This run uses the ASAP7 PDK with modified .lib files. The gates' delay, capacitance and power values were changed, so the results differ from those of the original ASAP7. The other PDK files (.lef, .gds, wire RC) are unchanged.

**src/rtl/pc_update_ctrl_pkg.sv**
```systemverilog
// Shared definitions for the PC-update sequencer: PC-source, request-kind,
// branch-type and FSM state encodings, plus the branch and cause decoders.
package pc_update_ctrl_pkg;

  typedef enum logic [2:0] {
    SRC_ALU    = 3'd0,
    SRC_ALUOUT = 3'd1,
    SRC_JUMP   = 3'd2,
    SRC_MDR    = 3'd3,
    SRC_EPC    = 3'd4,
    SRC_VEC    = 3'd5
  } pc_src_e;

  typedef enum logic [2:0] {
    KIND_SEQ    = 3'd0,
    KIND_BRANCH = 3'd1,
    KIND_JUMP   = 3'd2,
    KIND_JR     = 3'd3,
    KIND_RTE    = 3'd4,
    KIND_EXC    = 3'd5
  } req_kind_e;

  typedef enum logic [1:0] {
    BR_EQ = 2'd0,
    BR_NE = 2'd1,
    BR_LE = 2'd2,
    BR_GT = 2'd3
  } br_type_e;

  typedef enum logic [2:0] {
    S_IDLE     = 3'd0,
    S_EXEC     = 3'd1,
    S_EXC_EPC  = 3'd2,
    S_EXC_VEC  = 3'd3,
    S_EXC_WAIT = 3'd4,
    S_EXC_MDR  = 3'd5,
    S_EXC_LOAD = 3'd6,
    S_FINISH   = 3'd7
  } state_e;

  function automatic logic branch_taken(input logic [1:0] br, input logic zero,
                                        input logic gt);
    logic taken;
    case (br)
      BR_EQ:   taken = zero;
      BR_NE:   taken = ~zero;
      BR_LE:   taken = ~gt;
      default: taken = gt;
    endcase
    return taken;
  endfunction

  // Cause bits are {div0, ovf, opc}; opc wins, and an empty cause also maps to opc.
  function automatic logic [7:0] cause_vec(input logic [2:0] cause, input logic [7:0] v_opc,
                                           input logic [7:0] v_ovf, input logic [7:0] v_div0);
    logic [7:0] v;
    if (cause[0] || cause == 3'b000) v = v_opc;
    else if (cause[1])               v = v_ovf;
    else                             v = v_div0;
    return v;
  endfunction

endpackage

```
**src/rtl/pc_update_ctrl_if.sv**
```systemverilog
// Request/response bundle between the main control FSM (master) and the
// PC-update sequencer (slave), including the PC/EPC/MDR strobes.
interface pc_update_ctrl_if;
  logic        req_valid;
  logic        req_ready;
  logic [2:0]  req_kind;
  logic [1:0]  br_type;
  logic        alu_zero;
  logic        alu_gt;
  logic [2:0]  exc_cause;
  logic [2:0]  pc_source;
  logic        pc_write;
  logic        epc_write;
  logic [31:0] vec_addr;
  logic        mem_rd;
  logic        mdr_write;
  logic        done;
  logic        br_taken;

  modport master (
    output req_valid, req_kind, br_type, alu_zero, alu_gt, exc_cause,
    input  req_ready, pc_source, pc_write, epc_write, vec_addr, mem_rd,
           mdr_write, done, br_taken
  );

  modport slave (
    input  req_valid, req_kind, br_type, alu_zero, alu_gt, exc_cause,
    output req_ready, pc_source, pc_write, epc_write, vec_addr, mem_rd,
           mdr_write, done, br_taken
  );
endinterface

```
**src/rtl/pc_update_ctrl_lat_counter.sv**
```systemverilog
// Loadable 4-bit down-counter timing the memory-latency wait of the
// exception vector fetch; saturates at zero.
module lat_counter #(
  parameter int unsigned WIDTH = 4
) (
  input  logic             clk,
  input  logic             rst,
  input  logic             i_load,
  input  logic [WIDTH-1:0] i_load_val,
  input  logic             i_dec,
  output logic             o_zero
);

  logic [WIDTH-1:0] r_count;

  always_ff @(posedge clk or posedge rst) begin
    if (rst) begin
      r_count <= '0;
    end else if (i_load) begin
      r_count <= i_load_val;
    end else if (i_dec && r_count != '0) begin
      r_count <= r_count - WIDTH'(1);
    end
  end

  assign o_zero = (r_count == '0);

endmodule

```
**src/rtl/pc_update_ctrl.sv**
```systemverilog
// Multicycle sequencer owning every PC update: PC-source select, PC/EPC write
// strobes and the exception-vector fetch. All outputs are registered.
module pc_update_ctrl
  import pc_update_ctrl_pkg::*;
#(
  parameter int unsigned MEM_LAT  = 2,
  parameter logic [7:0]  VEC_OPC  = 8'd253,
  parameter logic [7:0]  VEC_OVF  = 8'd254,
  parameter logic [7:0]  VEC_DIV0 = 8'd255
) (
  input  logic            clk,
  input  logic            reset,
  pc_update_ctrl_if.slave bus
);

  localparam logic [3:0] LAT_LOAD = (MEM_LAT > 1) ? 4'(MEM_LAT - 2) : 4'd0;

  state_e      r_state, w_next;
  logic [2:0]  r_kind;
  logic        r_taken;
  logic [7:0]  r_vec;

  logic        r_req_ready, w_req_ready;
  pc_src_e     r_pc_source, w_pc_source;
  logic        r_pc_write, w_pc_write;
  logic        r_epc_write, w_epc_write;
  logic [31:0] r_vec_addr, w_vec_addr;
  logic        r_mem_rd, w_mem_rd;
  logic        r_mdr_write, w_mdr_write;
  logic        r_done, w_done;
  logic        r_br_taken, w_br_taken;

  logic        w_accept;
  logic [2:0]  w_kind;
  logic        w_taken;
  logic        w_cnt_zero;

  assign w_accept = (r_state == S_IDLE) && bus.req_valid;
  // Outputs are registered from the next state, so the EXEC decode must see the
  // request fields live on the accepting edge rather than their captured copies.
  assign w_kind   = w_accept ? bus.req_kind : r_kind;
  assign w_taken  = w_accept ? branch_taken(bus.br_type, bus.alu_zero, bus.alu_gt) : r_taken;

  lat_counter #(.WIDTH(4)) u_lat (
    .clk        (clk),
    .rst        (reset),
    .i_load     (r_state == S_EXC_VEC),
    .i_load_val (LAT_LOAD),
    .i_dec      (r_state == S_EXC_WAIT),
    .o_zero     (w_cnt_zero)
  );

  always_ff @(posedge clk or posedge reset) begin
    if (reset) r_state <= S_IDLE;
    else       r_state <= w_next;
  end

  always_comb begin
    w_next = r_state;
    case (r_state)
      S_IDLE:     if (bus.req_valid) w_next = (bus.req_kind == KIND_EXC) ? S_EXC_EPC : S_EXEC;
      S_EXEC:     w_next = S_IDLE;
      S_EXC_EPC:  w_next = S_EXC_VEC;
      S_EXC_VEC:  w_next = (MEM_LAT > 1) ? S_EXC_WAIT : S_EXC_MDR;
      S_EXC_WAIT: if (w_cnt_zero) w_next = S_EXC_MDR;
      S_EXC_MDR:  w_next = S_EXC_LOAD;
      S_EXC_LOAD: w_next = S_IDLE;
      default:    w_next = S_IDLE;
    endcase
  end

  always_comb begin
    w_req_ready = 1'b0;
    w_pc_source = r_pc_source;
    w_pc_write  = 1'b0;
    w_epc_write = 1'b0;
    w_vec_addr  = r_vec_addr;
    w_mem_rd    = 1'b0;
    w_mdr_write = 1'b0;
    w_done      = 1'b0;
    w_br_taken  = 1'b0;
    case (w_next)
      S_IDLE: w_req_ready = 1'b1;
      S_EXEC: begin
        w_done = 1'b1;
        case (w_kind)
          KIND_SEQ:    begin w_pc_write = 1'b1; w_pc_source = SRC_ALU;  end
          KIND_JUMP:   begin w_pc_write = 1'b1; w_pc_source = SRC_JUMP; end
          KIND_JR:     begin w_pc_write = 1'b1; w_pc_source = SRC_ALUOUT; end
          KIND_RTE:    begin w_pc_write = 1'b1; w_pc_source = SRC_EPC;  end
          KIND_BRANCH: begin
            w_pc_write = w_taken;
            w_br_taken = w_taken;
            if (w_taken) w_pc_source = SRC_ALUOUT;
          end
          default: ;
        endcase
      end
      S_EXC_EPC:  w_epc_write = 1'b1;
      S_EXC_VEC:  begin w_mem_rd = 1'b1; w_vec_addr = {24'd0, r_vec}; end
      S_EXC_WAIT: w_mem_rd = 1'b1;
      S_EXC_MDR:  w_mdr_write = 1'b1;
      S_EXC_LOAD: begin w_pc_write = 1'b1; w_pc_source = SRC_VEC; w_done = 1'b1; end
      default: ;
    endcase
  end

  always_ff @(posedge clk or posedge reset) begin
    if (reset) begin
      r_kind      <= '0;
      r_taken     <= 1'b0;
      r_vec       <= '0;
      r_req_ready <= 1'b1;
      r_pc_source <= SRC_ALU;
      r_pc_write  <= 1'b0;
      r_epc_write <= 1'b0;
      r_vec_addr  <= '0;
      r_mem_rd    <= 1'b0;
      r_mdr_write <= 1'b0;
      r_done      <= 1'b0;
      r_br_taken  <= 1'b0;
    end else begin
      if (w_accept) begin
        r_kind  <= bus.req_kind;
        r_taken <= branch_taken(bus.br_type, bus.alu_zero, bus.alu_gt);
        r_vec   <= cause_vec(bus.exc_cause, VEC_OPC, VEC_OVF, VEC_DIV0);
      end
      r_req_ready <= w_req_ready;
      r_pc_source <= w_pc_source;
      r_pc_write  <= w_pc_write;
      r_epc_write <= w_epc_write;
      r_vec_addr  <= w_vec_addr;
      r_mem_rd    <= w_mem_rd;
      r_mdr_write <= w_mdr_write;
      r_done      <= w_done;
      r_br_taken  <= w_br_taken;
    end
  end

  assign bus.req_ready = r_req_ready;
  assign bus.pc_source = r_pc_source;
  assign bus.pc_write  = r_pc_write;
  assign bus.epc_write = r_epc_write;
  assign bus.vec_addr  = r_vec_addr;
  assign bus.mem_rd    = r_mem_rd;
  assign bus.mdr_write = r_mdr_write;
  assign bus.done      = r_done;
  assign bus.br_taken  = r_br_taken;

endmodule
```
**src/flat_wrapper.sv**
```systemverilog
// flat-port wrapper written by rule: the top's interface ports become plain ports
module pc_update_ctrl_flat import pc_update_ctrl_pkg::*;
#(
  parameter int unsigned MEM_LAT  = 2,
  parameter logic [7:0]  VEC_OPC  = 8'd253,
  parameter logic [7:0]  VEC_OVF  = 8'd254,
  parameter logic [7:0]  VEC_DIV0 = 8'd255
)
  (clk, reset, bus_req_valid, bus_req_kind, bus_br_type, bus_alu_zero, bus_alu_gt, bus_exc_cause, bus_req_ready, bus_pc_source, bus_pc_write, bus_epc_write, bus_vec_addr, bus_mem_rd, bus_mdr_write, bus_done, bus_br_taken);
  pc_update_ctrl_if bus_i ();
  input  logic clk;
  input  logic reset;
  input wire logic [$bits(bus_i.req_valid)-1:0] bus_req_valid;
  input wire logic [$bits(bus_i.req_kind)-1:0] bus_req_kind;
  input wire logic [$bits(bus_i.br_type)-1:0] bus_br_type;
  input wire logic [$bits(bus_i.alu_zero)-1:0] bus_alu_zero;
  input wire logic [$bits(bus_i.alu_gt)-1:0] bus_alu_gt;
  input wire logic [$bits(bus_i.exc_cause)-1:0] bus_exc_cause;
  output wire logic [$bits(bus_i.req_ready)-1:0] bus_req_ready;
  output wire logic [$bits(bus_i.pc_source)-1:0] bus_pc_source;
  output wire logic [$bits(bus_i.pc_write)-1:0] bus_pc_write;
  output wire logic [$bits(bus_i.epc_write)-1:0] bus_epc_write;
  output wire logic [$bits(bus_i.vec_addr)-1:0] bus_vec_addr;
  output wire logic [$bits(bus_i.mem_rd)-1:0] bus_mem_rd;
  output wire logic [$bits(bus_i.mdr_write)-1:0] bus_mdr_write;
  output wire logic [$bits(bus_i.done)-1:0] bus_done;
  output wire logic [$bits(bus_i.br_taken)-1:0] bus_br_taken;
  assign bus_i.req_valid = bus_req_valid;
  assign bus_i.req_kind = bus_req_kind;
  assign bus_i.br_type = bus_br_type;
  assign bus_i.alu_zero = bus_alu_zero;
  assign bus_i.alu_gt = bus_alu_gt;
  assign bus_i.exc_cause = bus_exc_cause;
  assign bus_req_ready = bus_i.req_ready;
  assign bus_pc_source = bus_i.pc_source;
  assign bus_pc_write = bus_i.pc_write;
  assign bus_epc_write = bus_i.epc_write;
  assign bus_vec_addr = bus_i.vec_addr;
  assign bus_mem_rd = bus_i.mem_rd;
  assign bus_mdr_write = bus_i.mdr_write;
  assign bus_done = bus_i.done;
  assign bus_br_taken = bus_i.br_taken;
  pc_update_ctrl #(.MEM_LAT(MEM_LAT), .VEC_OPC(VEC_OPC), .VEC_OVF(VEC_OVF), .VEC_DIV0(VEC_DIV0)) u_core (.clk(clk), .reset(reset), .bus(bus_i));
endmodule
```
**config.mk**
```make
export PLATFORM = asap7
export DESIGN_NAME = pc_update_ctrl_flat
export DESIGN_NICKNAME = d
export VERILOG_FILES = /design/src/rtl/pc_update_ctrl_pkg.sv /design/src/rtl/pc_update_ctrl_if.sv /design/src/rtl/pc_update_ctrl_lat_counter.sv /design/src/rtl/pc_update_ctrl.sv /design/src/flat_wrapper.sv
export SDC_FILE = /design/constraint.sdc
export NUM_CORES = 1
export LEC_CHECK = 0
export BC_NLDM_LIB_FILES = /design/modified/asap7sc7p5t_AO_RVT_FF_nldm_211120.lib /design/modified/asap7sc7p5t_INVBUF_RVT_FF_nldm_220122.lib /design/modified/asap7sc7p5t_OA_RVT_FF_nldm_211120.lib /design/modified/asap7sc7p5t_SIMPLE_RVT_FF_nldm_211120.lib /design/modified/asap7sc7p5t_SEQ_RVT_FF_nldm_220123.lib
export BUFFER_PORTS_ARGS = -buffer_cell BUFx2_ASAP7_75t_R
export CAP_MARGIN = 10
export CORE_ASPECT_RATIO = 0.9
export CORE_MARGIN = 2
export CORE_UTILIZATION = 52
export CORNER = BC
export CTS_CLUSTER_SIZE = 10
export DETAILED_ROUTE_END_ITERATION = 8
export PLACE_DENSITY_LB_ADDON = 0.3
export SYNTH_ARGS = -nofsm -noshare
export SYNTH_HDL_FRONTEND = slang
export SYNTH_SLANG_ARGS = --single-unit
```
**constraint.sdc**
```tcl
# times in ps, capacitances in fF
create_clock -name clk -period 200 [get_ports clk]
set_clock_uncertainty 20 [all_clocks]
set_input_delay 20 -clock clk [delete_from_list [all_inputs] [get_ports clk]]
set_output_delay 20 -clock clk [all_outputs]
set_load 2 [all_outputs]
```
**asap7_excerpts/config.mk**
```make
# From asap7/config.mk (excerpt)
# A value set with ?= is a default, which the design's own settings replace.
export DONT_USE_CELLS          = *x1p*_ASAP7* *xp*_ASAP7*
export DONT_USE_CELLS          += SDF* ICG*
export PLACE_DENSITY ?= 0.60
export MIN_ROUTING_LAYER       ?= M2
export MIN_CLK_ROUTING_LAYER   ?= M4
export MAX_ROUTING_LAYER       ?= M7
```
**asap7_excerpts/tech.lef**
```lef
# From asap7/lef/asap7_tech_1x_201209.lef (excerpt)
LAYER M2
  TYPE ROUTING ;
  DIRECTION HORIZONTAL ;
  WIDTH 0.018 ;
  PITCH 0.045 0.036 ;
END M2
LAYER M3
  TYPE ROUTING ;
  DIRECTION VERTICAL ;
  PITCH 0.036 ;
  WIDTH 0.018 ;
END M3
LAYER M4
  TYPE ROUTING ;
  DIRECTION HORIZONTAL ;
  PITCH 0.048 ;
  WIDTH 0.024 ;
END M4
LAYER M5
  TYPE ROUTING ;
  DIRECTION VERTICAL ;
  PITCH 0.048 ;
  WIDTH 0.024 ;
END M5
LAYER M6
  TYPE ROUTING ;
  DIRECTION HORIZONTAL ;
  PITCH 0.064 ;
  WIDTH 0.032 ;
END M6
LAYER M7
  TYPE ROUTING ;
  DIRECTION VERTICAL ;
  PITCH 0.064 ;
  WIDTH 0.032 ;
  TYPE ROUTING ;
  DIRECTION VERTICAL ;
END M7
# From asap7/lef/asap7sc7p5t_28_R_1x_220121a.lef (excerpt)
SITE asap7sc7p5t
  CLASS CORE ;
  SIZE 0.054 BY 0.270 ;
END asap7sc7p5t
```
**asap7_excerpts/setRC.tcl**
```tcl
# From asap7/setRC.tcl (excerpt)
# kohm/um and fF/um, for estimates until the routed wires are extracted.
set_layer_rc -layer M2 -resistance 4.62311E-02 -capacitance 1.84542E-01
set_layer_rc -layer M3 -resistance 3.63251E-02 -capacitance 1.53955E-01
set_layer_rc -layer M4 -resistance 2.03083E-02 -capacitance 1.89434E-01
set_layer_rc -layer M5 -resistance 1.93005E-02 -capacitance 1.71593E-01
set_layer_rc -layer M6 -resistance 1.18619E-02 -capacitance 1.76146E-01
set_layer_rc -layer M7 -resistance 1.25311E-02 -capacitance 1.47030E-01
set_wire_rc -signal -resistance 3.23151E-02 -capacitance 1.73323E-01
set_wire_rc -clock -resistance 5.13971E-02 -capacitance 1.44549E-01
```
**asap7_excerpts/modified/cells.lib**
```liberty
/* modified .lib: these are not the original PDK's values */
/* Excerpt of the modified library that the flow read. Cells: for some kinds of gate, the type with
   the most total area after synthesis (run 1). It also covers part of the worst setup path after
   layout (run 1). Some of that path's arcs have their delay table, with only the index points near
   the path's slews and loads. Where several tables fit an arc's edges, the slowest sets its delay;
   tables that set no delay on this path are left out. Further tables are examples, with their first
   few index points only. Units and nominal conditions, the same in each file, are given once. Other
   cells, attributes and tables are omitted. */
/* /design/modified/asap7sc7p5t_AO_RVT_FF_nldm_211120.lib (modified) */
library (asap7sc7p5t_AO_RVT_FF_nldm_211120) {
  delay_model : table_lookup;
  capacitive_load_unit (1,ff);
  leakage_power_unit : "1pW";
  time_unit : "1ps";
  voltage_unit : "1V";
  nom_voltage : 0.77;
  lu_table_template (delay_template_7x7_x1) {
    variable_1 : input_net_transition;
    variable_2 : total_output_net_capacitance;
  }
  cell (AO21x1_ASAP7_75t_R) {
    area : 0.08748;
    leakage_power () {
      value : 66.4322;
    }
    pin (Y) {
      direction : output;
      function : "(A1 * A2) + (B)";
      timing () {
        related_pin : "B";
        timing_sense : positive_unate;
        timing_type : combinational;
        when : "(!A1 * A2)";
        cell_rise (delay_template_7x7_x1) {
          index_1 ("10, 20, 40");
          index_2 ("1.44, 2.88, 5.76");
          values ( \
            "10.3144, 13.2228, 18.8662", \
            "11.9166, 14.8539, 20.5146", \
            "14.0263, 16.9572, 22.641" \
          );
        }
      }
    }
    pin (A1) {
      direction : input;
      capacitance : 0.570407;
    }
    pin (A2) {
      direction : input;
      capacitance : 0.583439;
    }
    pin (B) {
      direction : input;
      capacitance : 0.583706;
    }
  }
}
/* /design/modified/asap7sc7p5t_INVBUF_RVT_FF_nldm_220122.lib (modified) */
library (asap7sc7p5t_INVBUF_RVT_FF_nldm_211120) {
  lu_table_template (delay_template_7x7_x1) {
    variable_1 : input_net_transition;
    variable_2 : total_output_net_capacitance;
  }
  power_lut_template (power_template_7x7_x1) {
    variable_1 : input_transition_time;
    variable_2 : total_output_net_capacitance;
  }
  cell (BUFx2_ASAP7_75t_R) {
    area : 0.0729;
    leakage_power () {
      value : 98.2858;
    }
    pin (Y) {
      direction : output;
      function : "A";
      timing () {
        related_pin : "A";
        timing_sense : positive_unate;
        timing_type : combinational;
        cell_rise (delay_template_7x7_x1) {
          index_1 ("5, 10, 20");
          index_2 ("1.44, 2.88");
          values ( \
            "16.0413, 18.9322", \
            "17.9688, 20.8524", \
            "21.3846, 24.2503" \
          );
        }
      }
      internal_power () {
        related_pin : "A";
        rise_power (power_template_7x7_x1) {
          index_1 ("5, 10");
          index_2 ("1.44, 2.88");
          values ( \
            "0.358238, 0.374587", \
            "0.347515, 0.36175" \
          );
        }
      }
    }
    pin (A) {
      direction : input;
      capacitance : 0.467404;
    }
  }
  cell (INVx1_ASAP7_75t_R) {
    area : 0.04374;
    leakage_power () {
      value : 24.7883;
    }
    pin (Y) {
      direction : output;
      function : "!A";
      timing () {
        related_pin : "A";
        timing_sense : negative_unate;
        timing_type : combinational;
        cell_rise (delay_template_7x7_x1) {
          index_1 ("5, 10");
          index_2 ("0.72, 1.44");
          values ( \
            "3.91253, 5.40021", \
            "5.02593, 6.66703" \
          );
        }
      }
      internal_power () {
        related_pin : "A";
        rise_power (power_template_7x7_x1) {
          index_1 ("5, 10");
          index_2 ("0.72, 1.44, 2.88");
          values ( \
            "0.188898, 0.194547, 0.199183", \
            "0.181876, 0.185276, 0.188718" \
          );
        }
      }
    }
    pin (A) {
      direction : input;
      capacitance : 0.478601;
    }
  }
}
/* /design/modified/asap7sc7p5t_OA_RVT_FF_nldm_211120.lib (modified) */
library (asap7sc7p5t_OA_RVT_FF_nldm_211120) {
  lu_table_template (delay_template_7x7_x1) {
    variable_1 : input_net_transition;
    variable_2 : total_output_net_capacitance;
  }
  cell (OA21x2_ASAP7_75t_R) {
    area : 0.10206;
    leakage_power () {
      value : 129.048;
    }
    pin (Y) {
      direction : output;
      function : "(A1 * B) + (A2 * B)";
      timing () {
        related_pin : "A1";
        timing_sense : positive_unate;
        timing_type : combinational;
        cell_rise (delay_template_7x7_x1) {
          index_1 ("5, 10, 20");
          index_2 ("1.44, 2.88, 5.76");
          values ( \
            "13.0975, 15.2166, 18.8466", \
            "14.3213, 16.441, 20.0681", \
            "16.6677, 18.7656, 22.3853" \
          );
        }
      }
    }
    pin (A1) {
      direction : input;
      capacitance : 0.581256;
    }
    pin (A2) {
      direction : input;
      capacitance : 0.609581;
    }
    pin (B) {
      direction : input;
      capacitance : 0.598142;
    }
  }
}
/* /design/modified/asap7sc7p5t_SIMPLE_RVT_FF_nldm_211120.lib (modified) */
library (asap7sc7p5t_SIMPLE_RVT_FF_nldm_250407) {
  lu_table_template (delay_template_7x7) {
    variable_1 : input_net_transition;
    variable_2 : total_output_net_capacitance;
  }
  cell (AND2x4_ASAP7_75t_R) {
    area : 0.1458;
    pin (Y) {
      direction : output;
      function : "(A * B)";
      timing () {
        related_pin : "A";
        timing_sense : positive_unate;
        timing_type : combinational;
        cell_rise (delay_template_7x7) {
          index_1 ("10, 20");
          index_2 ("2.88, 5.76");
          values ( \
            "13.6204, 15.8695", \
            "15.1519, 17.4142" \
          );
        }
      }
    }
    pin (A) {
      direction : input;
      capacitance : 0.846218;
    }
    pin (B) {
      direction : input;
      capacitance : 0.815475;
    }
  }
  cell (AND3x1_ASAP7_75t_R) {
    area : 0.08748;
    cell_leakage_power : 72.865;
    leakage_power () {
      value : 72.865;
    }
    pin (Y) {
      direction : output;
      function : "(A * B * C)";
      timing () {
        related_pin : "B";
        timing_sense : positive_unate;
        timing_type : combinational;
        cell_rise (delay_template_7x7) {
          index_1 ("20, 40");
          index_2 ("1.44, 2.88, 5.76");
          values ( \
            "19.9716, 23.9877, 31.1868", \
            "22.4653, 26.5731, 33.9277" \
          );
        }
      }
    }
    pin (A) {
      direction : input;
      capacitance : 0.489991;
    }
    pin (B) {
      direction : input;
      capacitance : 0.459335;
    }
    pin (C) {
      direction : input;
      capacitance : 0.484063;
    }
  }
  cell (AND4x2_ASAP7_75t_R) {
    area : 0.11664;
    pin (Y) {
      direction : output;
      function : "(A * B * C * D)";
      timing () {
        related_pin : "C";
        timing_sense : positive_unate;
        timing_type : combinational;
        cell_rise (delay_template_7x7) {
          index_1 ("5, 10, 20");
          index_2 ("1.44, 2.88, 5.76");
          values ( \
            "23.3834, 26.3279, 31.1233", \
            "24.087, 27.0315, 31.8235", \
            "25.3911, 28.3331, 33.1218" \
          );
        }
      }
    }
    pin (A) {
      direction : input;
      capacitance : 0.492636;
    }
    pin (B) {
      direction : input;
      capacitance : 0.460232;
    }
    pin (C) {
      direction : input;
      capacitance : 0.458525;
    }
    pin (D) {
      direction : input;
      capacitance : 0.471824;
    }
  }
  cell (NAND2x1_ASAP7_75t_R) {
    area : 0.08748;
    cell_leakage_power : 47.4648;
    leakage_power () {
      value : 47.4648;
    }
    pin (Y) {
      direction : output;
      function : "(!A) + (!B)";
    }
    pin (A) {
      direction : input;
      capacitance : 0.971082;
    }
    pin (B) {
      direction : input;
      capacitance : 0.972495;
    }
  }
  cell (NAND2x2_ASAP7_75t_R) {
    area : 0.1458;
    pin (Y) {
      direction : output;
      function : "(!A) + (!B)";
      timing () {
        related_pin : "B";
        timing_sense : negative_unate;
        timing_type : combinational;
        cell_fall (delay_template_7x7) {
          index_1 ("10, 20, 40");
          index_2 ("5.76, 11.52");
          values ( \
            "13.244, 20.192", \
            "16.5012, 23.8104", \
            "20.7445, 30.1584" \
          );
        }
      }
    }
    pin (A) {
      direction : input;
      capacitance : 1.88918;
    }
    pin (B) {
      direction : input;
      capacitance : 1.99958;
    }
  }
  cell (NOR2x1_ASAP7_75t_R) {
    area : 0.08748;
    cell_leakage_power : 39.9094;
    leakage_power () {
      value : 39.9094;
    }
    pin (Y) {
      direction : output;
      function : "(!A * !B)";
      timing () {
        related_pin : "B";
        timing_sense : negative_unate;
        timing_type : combinational;
        cell_rise (delay_template_7x7) {
          index_1 ("10, 20, 40");
          index_2 ("0.72, 1.44");
          values ( \
            "7.93881, 10.1845", \
            "9.84825, 12.8547", \
            "12.4064, 16.3143" \
          );
        }
      }
    }
    pin (A) {
      direction : input;
      capacitance : 0.81708;
    }
    pin (B) {
      direction : input;
      capacitance : 0.828143;
    }
  }
  cell (OR3x1_ASAP7_75t_R) {
    area : 0.08748;
    cell_leakage_power : 50.9647;
    leakage_power () {
      value : 50.9647;
    }
    pin (Y) {
      direction : output;
      function : "(A) + (B) + (C)";
      timing () {
        related_pin : "A";
        timing_sense : positive_unate;
        timing_type : combinational;
        cell_rise (delay_template_7x7) {
          index_1 ("5, 10, 20");
          index_2 ("0.72, 1.44, 2.88");
          values ( \
            "6.98987, 8.44627, 11.1761", \
            "7.97454, 9.43278, 12.1678", \
            "9.31952, 10.7988, 13.5712" \
          );
        }
      }
    }
    pin (A) {
      direction : input;
      capacitance : 0.634084;
    }
    pin (B) {
      direction : input;
      capacitance : 0.594791;
    }
    pin (C) {
      direction : input;
      capacitance : 0.62688;
    }
  }
  cell (TIEHIx1_ASAP7_75t_R) {
    area : 0.04374;
    cell_leakage_power : 0.622689;
    leakage_power () {
      value : 0.622689;
    }
    pin (H) {
      direction : output;
      function : "1";
    }
  }
  cell (XNOR2x2_ASAP7_75t_R) {
    area : 0.16038;
    cell_leakage_power : 157.452;
    leakage_power () {
      value : 157.452;
    }
    pin (Y) {
      direction : output;
      function : "(A * B) + (!A * !B)";
      timing () {
        related_pin : "A";
        timing_sense : non_unate;
        timing_type : combinational;
        cell_rise (delay_template_7x7) {
          index_1 ("5, 10, 20");
          index_2 ("1.44, 2.88");
          values ( \
            "15.9662, 17.7121", \
            "16.8558, 18.6059", \
            "18.4129, 20.1608" \
          );
        }
      }
    }
    pin (A) {
      direction : input;
      capacitance : 0.833325;
    }
    pin (B) {
      direction : input;
      capacitance : 0.781042;
    }
  }
}
/* /design/modified/asap7sc7p5t_SEQ_RVT_FF_nldm_220123.lib (modified) */
library (asap7sc7p5t_SEQ_RVT_FF_nldm_220123) {
  lu_table_template (delay_template_7x7) {
    variable_1 : input_net_transition;
    variable_2 : total_output_net_capacitance;
  }
  power_lut_template (passive_power_template_7x1) {
    variable_1 : input_transition_time;
  }
  cell (DFFASRHQNx1_ASAP7_75t_R) {
    area : 0.37908;
    leakage_power () {
      value : 188.764;
    }
    pin (QN) {
      direction : output;
      function : "IQN";
      timing () {
        related_pin : "CLK";
        timing_sense : non_unate;
        timing_type : rising_edge;
        cell_rise (delay_template_7x7) {
          index_1 ("10, 20, 40");
          index_2 ("2.88, 5.76");
          values ( \
            "44.9634, 54.0588", \
            "47.5086, 56.6069", \
            "51.2012, 60.2988" \
          );
        }
      }
    }
    pin (CLK) {
      direction : input;
      capacitance : 0.523278;
      internal_power () {
        when : "(!D * !RESETN * !SETN * !QN)";
        rise_power (passive_power_template_7x1) {
          index_1 ("5, 10");
          values ( \
            "0.40809, 0.402185" \
          );
        }
      }
    }
    pin (D) {
      direction : input;
      capacitance : 0.648366;
    }
    pin (RESETN) {
      direction : input;
      capacitance : 0.835025;
    }
    pin (SETN) {
      direction : input;
      capacitance : 1.21104;
    }
    ff (IQN,IQNN) {
      clear : "!SETN";
      clocked_on : "CLK";
      next_state : "!D";
      preset : "!RESETN";
    }
  }
}
```
(results with the modified .lib)
Use of the excerpt's cells after synthesis (run 1)

Instances and area:

| cell             | count | total area (um2) |
|---|---|---|
| DFFASRHQNx1      | 27    | 10.235 |
| BUFx2            | 31    | 2.260 |
| INVx1            | 31    | 1.356 |
| NOR2x1           | 9     | 0.787 |
| OA21x2           | 7     | 0.714 |
| AO21x1           | 8     | 0.700 |
| NAND2x1          | 6     | 0.525 |
| AND3x1           | 5     | 0.437 |
| OR3x1            | 4     | 0.350 |
| NAND2x2          | 2     | 0.292 |
| XNOR2x2          | 1     | 0.160 |
| AND2x4           | 1     | 0.146 |
| AND4x2           | 1     | 0.117 |
| TIEHIx1          | 1     | 0.044 |
| other types (17) | 32    | 3.747 |
| all cells        | 166   | 21.870 |

Slew, load and delay along the final worst setup path (run 1)

Loads are pin plus wire capacitance. Wire resistance can move a delay away from a plain table lookup.

Path kind: flip-flop to flip-flop
Clock arrival at the launching flip-flop: 46.5 ps

Arc by arc:

| cell        | arc       | edges        | input wire delay (ps) | slew at the input (ps) | load (fF) | cell delay (ps) |
|---|---|---|---|---|---|---|
| DFFASRHQNx1 | CLK -> QN | rise -> rise | 0.0                   | 39.7                   | 3.22      | 52.1 |
| AND3x1      | B -> Y    | rise -> rise | 0.2                   | 28.0                   | 2.66      | 24.3 |
| NAND2x2     | B -> Y    | rise -> fall | 0.2                   | 18.8                   | 7.87      | 18.6 |
| NOR2x1      | B -> Y    | fall -> rise | 0.4                   | 27.4                   | 1.31      | 13.5 |
| AO21x1      | B -> Y    | rise -> rise | 0.1                   | 17.1                   | 3.09      | 14.7 |
| AND2x4      | A -> Y    | rise -> rise | 0.3                   | 16.5                   | 0.51      | 12.8 |
| AND4x2      | C -> Y    | rise -> rise | 0.0                   | 4.5                    | 0.71      | 21.8 |

Arrival time: 205.6 ps
Required time: 215.5 ps
Setup slack: 9.9 ps

(results with the modified .lib)
==> results of run 1 <==
[sequential cells by signal (all words and copies together), names as in the netlist]
register,flops
u_core.bus.mdr_write,1
u_core.r_kind,3
u_core.bus.pc_source,3
u_core.bus.pc_write,1
u_core.bus.br_taken,1
u_core.r_taken,1
u_core.bus.epc_write,1
u_core.bus.mem_rd,1
u_core.r_state,3
u_core.u_lat.r_count,4
u_core.r_vec,3
u_core.bus.done,1
u_core.bus.req_ready,1
u_core.bus.vec_addr,3
[per-stage QoR]
stage | power, mW | util [%] | instance area [µm²]
after global routing | 1.11 | 69.3 | 27.8
after floorplan | 0.870 | - | 24.0
after detailed placement | 0.932 | 63.0 | 25.3
after global placement | 0.928 | 63.0 | 25.3
final | 1.07 | 69.3 | 27.8
after CTS | 1.08 | 69.2 | 27.7
[worst reg2reg max path: stages, from the launching register on]
cell         delay, ps
DFFASRHQNx1         52
AND3x1              24
NAND2x2             19
NOR2x1              14
AO21x1              15
AND2x4              13
AND4x2              22
[kinds of logic (layout without fill, tap and decap cells)]
kind of cell / count (synthesis) / count (layout)
flip-flops: 27 / 27
XOR/XNOR: 2 / 2
AND/OR/NAND/NOR: 42 / 42
other: 2 / 51
buffers and inverters: 64 / 99
AO/OA/AOI/OAI: 29 / 29
[Yosys cell counts]
cell type / n
AND2x2: 3
NOR2x1: 9
TIEHIx1: 1
TIELOx1: 1
OAI21x1: 4
XOR2x2: 1
AND4x1: 3
AND4x2: 1
OR3x4: 1
BUFx6f: 2
AND3x1: 5
AND5x1: 1
AOI21x1: 1
BUFx2: 31
OR2x4: 1
OA21x2: 7
OR3x1: 4
XNOR2x2: 1
OA211x2: 4
AOI211x1: 2
AND2x4: 1
DFFASRHQNx1: 27
OR4x2: 1
INVx1: 31
OR2x2: 3
OR4x1: 1
AO33x2: 1
NAND2x2: 2
AOI22x1: 2
AO21x1: 8
NAND2x1: 6
[final cells by class]
type | instances | area (µm²) | area share (%)
clock buffer | 3 | 0.219 | 0.787
clock inverter | 1 | 0.0729 | 0.262
inverter | 31 | 1.36 | 4.88
multi-input combinational | 73 | 7.64 | 27.5
sequential | 27 | 10.2 | 36.8
tap | 44 | 1.28 | 4.61
tie | 51 | 2.23 | 8.02
timing repair buffer | 64 | 4.77 | 17.1
[how the worst max path moves through the flow]
| stage | startpoint | to | slack (ps) | cells after the start |
|---|---|---|---|---|
| 3_5_place_dp | u_core.r_state[0]$_DFF_PP0_ | u_core.bus.br_taken$_DFF_PP0_ | 17 | 6 |
| 4_1_cts | u_core.r_state[0]$_DFF_PP0_ | u_core.bus.br_taken$_DFF_PP0_ | 11 | 6 |
| 3_3_place_gp | u_core.r_state[0]$_DFF_PP0_ | u_core.bus.br_taken$_DFF_PP0_ | 20 | 6 |
| 5_1_grt | u_core.r_state[0]$_DFF_PP0_ | u_core.bus.br_taken$_DFF_PP0_ | 7 | 6 |
| 6_report | u_core.r_state[0]$_DFF_PP0_ | u_core.bus.br_taken$_DFF_PP0_ | 10 | 6 |
| 2_1_floorplan | u_core.r_state[1]$_DFF_PP0_ | u_core.bus.br_taken$_DFF_PP0_ | 19 | 6 |
[power groups by stage]
stage / combinational, mW / clock, mW / sequential [mW]
6_report: 0.597 / 0.0979 / 0.380
5_1_grt: 0.620 / 0.107 / 0.384
4_1_cts: 0.598 / 0.0993 / 0.380
3_5_place_dp: 0.545 / 0 / 0.387
3_3_place_gp: 0.542 / 0 / 0.386
2_1_floorplan: 0.481 / 0 / 0.389
[per-layer routing]
metal,up-vias,track usage [%]
M6,0,0
M2,780,10.8
M3,100,8.20
M1,613,-
M5,0,1.84
M4,29,2.13
M7,-,0
[repair_timing]
item | in CTS | in global routing
endpoints found under the hold margin | 31 | 1
resized for setup | 0 | 0
setup buffers | 0 | 0
hold buffers | 30 | 1
endpoints found under the setup margin | 0 | 0
==> results.tsv, run 1 <==
metric	value	unit
htreeDepth	1	
p_sw	343	µW
layout.nets	264	
hold_depth	6	
setup_tns	0	ps
syn_area	21.9	µm²
io_pins	55	
drc_errors	0	
leakage	12.9	nW
highest_layer	M5	
core	40.1	µm²
internal_power	732	µW
cts.sinks	27	
cts-buffers-inserted	3	
route.vias.total	1522	
numPortBuffers	30	
drtAntennaViolNets	0	
die-area	110	µm²
min_to	u_core.bus.pc_write$_DFF_PP0_	
tightestPinTransition	56.4	ps
cp_top_family	simple AND/OR/NAND/NOR gates	
rsz0062_at_grt	no	
ys_seq_elements	27	
slew_violations	0	
drt-wirelength-per-cell	1.46	µm
wl_m3	177	µm
crit_chain	AND3x1 > NAND2x2 > NOR2x1 > AO21x1 > AND2x4 > AND4x2	
synth_area_leader_cell	DFFASRHQNx1	
start_util	54.5	%
netlist_instances	166	
die_w	10.8	µm
grt_max_degree	16	
place_ws	17.1	ps
p_clk_share	9.1	%
post-dp-hpwl	351	µm
synth-adder-area-share	0	%
antenna-diode-count	0	
clkTransAtPathRegs	42	ps
dp.cells	259	
synth_compound_area_share	14.9	%
cts_tree	done	
cp.required	215	ps
ys_types	31	
syn_to_final_growth	27.1	%
finalSetupViolCount	0	
gp_congestion	0.496	
synth_top_cell_area_share	46.8	%
clk_latency	47	ps
endpoint_kind	register	
wl_m2	176	µm
layout_common_cells	BUFx2, INVx1, DFFASRHQNx1, TIEHIx1, TIELOx1	
avgSynthCellArea	0.132	µm²
relSlewSlack	82.4	%
grt_pass1_vias	1340	
yosys_warnings	1	
hold_viol_final	0	
die_h	10.2	µm
r2r_end	u_core.bus.br_taken$_DFF_PP0_	
grtUsageTotal	4.68	%
synthXorXnorAreaFrac	1.47	%
comb_power_share	55.5	%
worst_hold_slack	2.77	ps
root_buffer	BUFx2	
min_from	bus_alu_gt	
slowest_stage	DFFASRHQNx1	
grt_pass1_wl	672	µm
detail_route.vias_per_cell	5.18	
path_max_fanout	10	
max-clock-path-buffers	2	
num-fill-cells	231	
fmaxAchievable	5260	MHz
pwr-share-seq	35.3	%
synth_comb_area_leader	simple AND/OR/NAND/NOR gates	
swShare	31.9	%
crit_buf_inv	0	
worst_slack	9.93	ps
reg2reg_from	u_core.r_state[0]$_DFF_PP0_	
dr.pass1.iters	3	
outcome	complete, no violations	
r2r_slack	10	ps
critPathLaunchType	register	
hold_path.class	in -> reg	
path_class	reg -> reg	
drtIter0Drc	25	
drt_wl_total	428	µm
finalCriticalPeriod	190	ps
ys_seq_area_share	46.8	%
grt.overflow.total	0	
critPathMaxStageDelay	52	ps
ff2ff_path_depth	6	
dr_wl_m4	48	µm
final_cells	294	
drive_above_1_share	38.0	%
rows	22	
cap_violations	0	
arrival	206	ps
power_density	38700	nW/µm²
ir_drop	9.24	mV
synth_area_leaders	DFFASRHQNx1, BUFx2, INVx1	
final_common_cell	BUFx2	
fin_crit_sh	95.0	%
synthSimpleGateAreaFrac	18.6	%
Power figures use the tool's default switching activity.
==> inputs of run 2 (changes only) <==
Settings changed: RECOVER_POWER set to 50, REMOVE_ABC_BUFFERS set to 1.
(results with the modified .lib)
==> run 2 against run 1 <==
Hold slack got worse by 1.3 ps; clock-buffer cell count rose by 1; sequential share of layout area rose by 0.29 points.
==> results.tsv, run 2 (synthesis gave the netlist of run 1 again) <==
metric	value	unit	change
largest_reg_flops	4		unchanged
die-area	110	µm²	unchanged
cap_violations	0		unchanged
wl_m3	195	µm	was 177 µm
cts-buffers-inserted	3		unchanged
reg2reg_from	u_core.r_state[0]$_DFF_PP0_		unchanged
dr.pass1.iters	3		unchanged
syn_to_final_growth	26.1	%	was 27.1%
clkTransAtPathRegs	40	ps	was 42 ps
detail_route.vias_per_cell	5.37		was 5.18
hold_depth	5		was 6
drtIter0Drc	31		was 25
setup_tns	0	ps	unchanged
final_cells	292		was 294
ir_drop	12.2	mV	was 9.24 mV
numPortBuffers	30		unchanged
hold_viol_final	0		unchanged
endpoint_kind	register		unchanged
layout_common_cells	BUFx2, INVx1, DFFASRHQNx1, TIEHIx1, TIELOx1		unchanged
r2r_slack	10	ps	about the same
leakage	12.7	nW	was 12.9 nW
place_ws	16.8	ps	was 17.1 ps
cts.sinks	27		unchanged
hold_path.class	in -> reg		unchanged
rsz0062_at_grt	no		unchanged
worst_slack	10.0	ps	was 9.93 ps
cp-startpoint	u_core.r_state[0]$_DFF_PP0_		unchanged
cts_tree	done		unchanged
dr_wl_m4	69	µm	was 48 µm
critPathLaunchType	register		unchanged
route.vias.total	1568		was 1522
start_util	54.5	%	unchanged
fin_crit_sh	95.0	%	about the same
min_from	bus_req_kind[1]		was bus_alu_gt
gp_congestion	0.505		was 0.496
cp.required	214	ps	was 215 ps
fmaxAchievable	5260	MHz	about the same
grt_pass1_vias	1459		was 1340
antenna-diode-count	0		unchanged
relSlewSlack	71.8	%	was 82.4%
min_to	u_core.bus.br_taken$_DFF_PP0_		was u_core.bus.pc_write$_DFF_PP0_
htreeDepth	1		unchanged
dp.cells	260		was 259
postCtsSetupRepairBufs	0		unchanged
tightestPinTransition	90.4	ps	was 56.4 ps
finalCriticalPeriod	190	ps	about the same
grt_max_degree	23		was 16
drtAntennaViolNets	0		unchanged
post-dp-hpwl	356	µm	was 351 µm
grt.overflow.total	0		unchanged
clk_latency	47	ps	about the same
power_density	39200	nW/µm²	was 38700 nW/µm²
path_class	reg -> reg		unchanged
finalSetupViolCount	0		unchanged
r2r_end	u_core.bus.pc_source[2]$_DFFE_PP0P_		was u_core.bus.br_taken$_DFF_PP0_
max_flop_register	u_core.u_lat.r_count		unchanged
power	1.08	mW	was 1.07 mW
final_common_cell	BUFx2		unchanged
io_pins	55		unchanged
drive_above_1_share	37.5	%	was 38.0%
slew_violations	0		unchanged
grt_pass1_wl	720	µm	was 672 µm
max-clock-path-buffers	2		unchanged
wl_m2	173	µm	was 176 µm
root_buffer	BUFx2		unchanged
die_w	10.8	µm	unchanged
drt-wirelength-per-cell	1.55	µm	was 1.46 µm
rows	22		unchanged
arrival	204	ps	was 206 ps
layout.nets	262		was 264
die_h	10.2	µm	unchanged
worst_hold_slack	1.44	ps	was 2.77 ps
ff2ff_path_depth	6		unchanged
drc_errors	0		unchanged
drt_wl_total	454	µm	was 428 µm
path_max_fanout	10		unchanged
grtUsageTotal	5.05	%	was 4.68%
outcome	complete, no violations		unchanged
core	40.1	µm²	unchanged
## run 2: metrics by stage
step	util, %	cell area, µm²
6_report	68.8	27.6
5_1_grt	68.8	27.6
4_1_cts	68.9	27.6
3_5_place_dp	63.1	25.3
3_3_place_gp	63.1	25.3
2_1_floorplan	-	21.5
## run 2: area by class of cell
| type | count | area [µm²] |
|---|---|---|
| clock buffers | 4 | 0.306 |
| fillers | 238 | 12.5 |
| inverters | 31 | 1.36 |
| multi-input cells | 73 | 7.64 |
| flip-flops and latches | 27 | 10.2 |
| well taps | 44 | 1.28 |
| tie cells | 51 | 2.23 |
| repair buffers | 62 | 4.53 |
## run 2: per-layer routing
layer	up-vias	GRT usage (%)	share of wire, %
M2	829	10.7	38
M4	16	3.27	15
M5	0	1.42	3.3
M7	-	0	0
M6	0	0	0
M1	609	-	-
M3	114	9.31	43
## run 2: worst max path at each step
stage,to,slack (ps),cells past startpoint
2_1_floorplan,u_core.bus.br_taken$_DFF_PP0_,19,6
3_3_place_gp,u_core.bus.br_taken$_DFF_PP0_,20,6
3_5_place_dp,u_core.bus.br_taken$_DFF_PP0_,17,6
4_1_cts,u_core.bus.pc_source[2]$_DFFE_PP0P_,12,6
5_1_grt,u_core.bus.pc_source[2]$_DFFE_PP0P_,5,6
6_report,u_core.bus.pc_source[2]$_DFFE_PP0P_,10,6
## run 2: critical path, cell delays in order, from the launching register on
cell,delay (ps)
DFFASRHQNx1,54
AND3x1,19
NAND2x2,22
NOR2x1,14
AO33x2,25
OR2x2,15
AOI22x1,8
## run 2: report_power, final
group          internal (mW)  leakage (nW)  switching [mW]
registers              0.340          3.02          0.0403
logic                  0.348          9.49           0.244
clock network         0.0478         0.221          0.0604
## run 2: what timing repair did
item / CTS / global route
hold endpoints to repair: 43 / 0
hold buffers: 28 / 0
resized for setup: 0 / 0
==> inputs of run 3 (changes only) <==
Settings changed: HOLD_SLACK_MARGIN set to 6.0.
(results with the modified .lib)
==> run 3 against run 2 <==
Combinational power up 0.7%; final cell count increased by 1.7%; global-route usage is 0.063 points higher; core utilization grew 0.91 points; sequential cell count unchanged; wire length grew 0.88%; largest cell class unchanged; clock-buffer cell count did not move; fmax decreased by 0.35%; critical path type unchanged; first-iteration DRC count down 35%; critical path depth did not move.
==> results.tsv, run 3 (synthesis gave the netlist of run 1 again) <==
metric	value	unit	change
outcome	complete, no violations		unchanged
die-area	110	µm²	unchanged
endpoint_kind	register		unchanged
syn_to_final_growth	27.8	%	was 26.1%
die_h	10.2	µm	unchanged
grt_max_degree	23		unchanged
drtIter0Drc	20		was 31
io_pins	55		unchanged
drtAntennaViolNets	0		unchanged
relSlewSlack	71.9	%	was 71.8%
ff2ff_path_depth	6		unchanged
power_density	38800	nW/µm²	was 39200 nW/µm²
htreeDepth	1		unchanged
worst_hold_slack	10.0	ps	was 1.44 ps
tightestPinTransition	89.8	ps	was 90.4 ps
clkTransAtPathRegs	41	ps	was 40 ps
drc_errors	0		unchanged
setup_tns	0	ps	unchanged
clk_latency	47	ps	about the same
die_w	10.8	µm	unchanged
max_flop_register	u_core.u_lat.r_count		unchanged
drt-wirelength-per-cell	1.54	µm	was 1.55 µm
finalCriticalPeriod	191	ps	was 190 ps
cp.required	214	ps	about the same
start_util	54.5	%	unchanged
fmaxAchievable	5250	MHz	was 5260 MHz
cts.sinks	27		unchanged
root_buffer	BUFx2		unchanged
m3_usage	9.51	%	was 9.31%
slew_violations	0		unchanged
antenna-diode-count	0		unchanged
cap_violations	0		unchanged
path_max_fanout	10		unchanged
critPathLaunchType	register		unchanged
m4_usage	3.44	%	was 3.27%
postCtsSetupRepairBufs	0		unchanged
cts-buffers-inserted	3		unchanged
layout_common_cells	BUFx2, INVx1, DFFASRHQNx1, TIEHIx1, TIELOx1		unchanged
finalSetupViolCount	0		unchanged
rows	22		unchanged
arrival	204	ps	about the same
fin_crit_sh	95.3	%	was 95.0%
numPortBuffers	30		unchanged
r2r_slack	9	ps	was 10 ps
grtUsagem2	10.6	%	was 10.7%
grt_pass1_vias	1478		was 1459
leakage	13.1	nW	was 12.7 nW
rsz0062_at_grt	no		unchanged
grt_pass1_wl	730	µm	was 720 µm
cts_tree	done		unchanged
drive_above_1_share	38.7	%	was 37.5%
power	1.08	mW	about the same
largest_reg_flops	4		unchanged
path_class	reg -> reg		unchanged
cts_resized	0		unchanged
layout.nets	267		was 262
detail_route.vias_per_cell	5.38		was 5.37
gp_congestion	0.505		unchanged
ir_drop	12.1	mV	was 12.2 mV
drt_wl_total	458	µm	was 454 µm
hold_path.class	in -> async		was in -> reg
max-clock-path-buffers	2		unchanged
hold_viol_final	0		unchanged
grt.overflow.total	0		unchanged
route.vias.total	1597		was 1568
post-dp-hpwl	356	µm	unchanged
dr.pass1.iters	3		unchanged
grt_busiest_layer	M2		unchanged
core	40.1	µm²	unchanged
grtUsageTotal	5.11	%	was 5.05%
cts_hold_buf	32		was 28
final_common_cell	BUFx2		unchanged
run 3: cell count changes in the layout (fill, tap and decap cells not counted), sizes merged:
| cell | change |
|---|---|
| BUF | +5 |
run 3: cell type report:
| class | instances | area [µm²] |
|---|---|---|
| fillers | 242 | 12.1 |
| tie cells | 51 | 2.23 |
| well taps | 44 | 1.28 |
| inverters | 31 | 1.36 |
| repair buffers | 67 | 4.90 |
| multi-input cells | 73 | 7.64 |
| clock buffers | 4 | 0.306 |
| flip-flops and latches | 27 | 10.2 |
run 3: worst max-delay path: stages (launching register included):
cell and delay (ps):
DFFASRHQNx1 54, AND3x1 19, NAND2x2 21, NOR2x1 14
AO33x2 25, OR2x2 15, AOI22x1 8
run 3: path summary, 6_finish.rpt:
check / to / from
setup reg to reg: u_core.bus.pc_source[2]$_DFFE_PP0P_ / u_core.r_state[0]$_DFF_PP0_
max in group asynchronous: u_core.bus.pc_source[0]$_DFFE_PP0P_ / reset
min in group clk: u_core.r_vec[1]$_DFFE_PP0P_ / bus_exc_cause[0]
hold / removal: u_core.bus.vec_addr[1]$_DFFE_PP0P_ / reset
setup / recovery: u_core.bus.pc_source[2]$_DFFE_PP0P_ / u_core.r_state[0]$_DFF_PP0_
hold reg to reg: u_core.bus.pc_source[0]$_DFFE_PP0P_ / u_core.bus.pc_source[0]$_DFFE_PP0P_
run 3: layer usage:
| layer | wire (µm) | vias up |
|---|---|---|
| M5 | 15 | 0 |
| M6 | 0 | 0 |
| M1 | - | 619 |
| M4 | 75 | 16 |
| M2 | 169 | 837 |
| M3 | 198 | 125 |
| M7 | 0 | - |
run 3: power breakdown:
| part | switching [mW] | internal, mW |
|---|---|---|
| logic | 0.244 | 0.351 |
| registers | 0.0402 | 0.340 |
| clock network | 0.0601 | 0.0478 |
| total | 0.345 | 0.739 |
run 3: per-stage QoR:
stage	cells	setup WS, ps	utilization [%]	area, µm²
finish	297	9.36	69.7	27.9
global route	297	4.95	69.7	27.9
CTS	296	12.3	69.6	27.9
detailed placement	260	16.8	63.1	25.3
global placement	260	19.6	63.1	25.3
floorplan	182	19.1	-	21.5
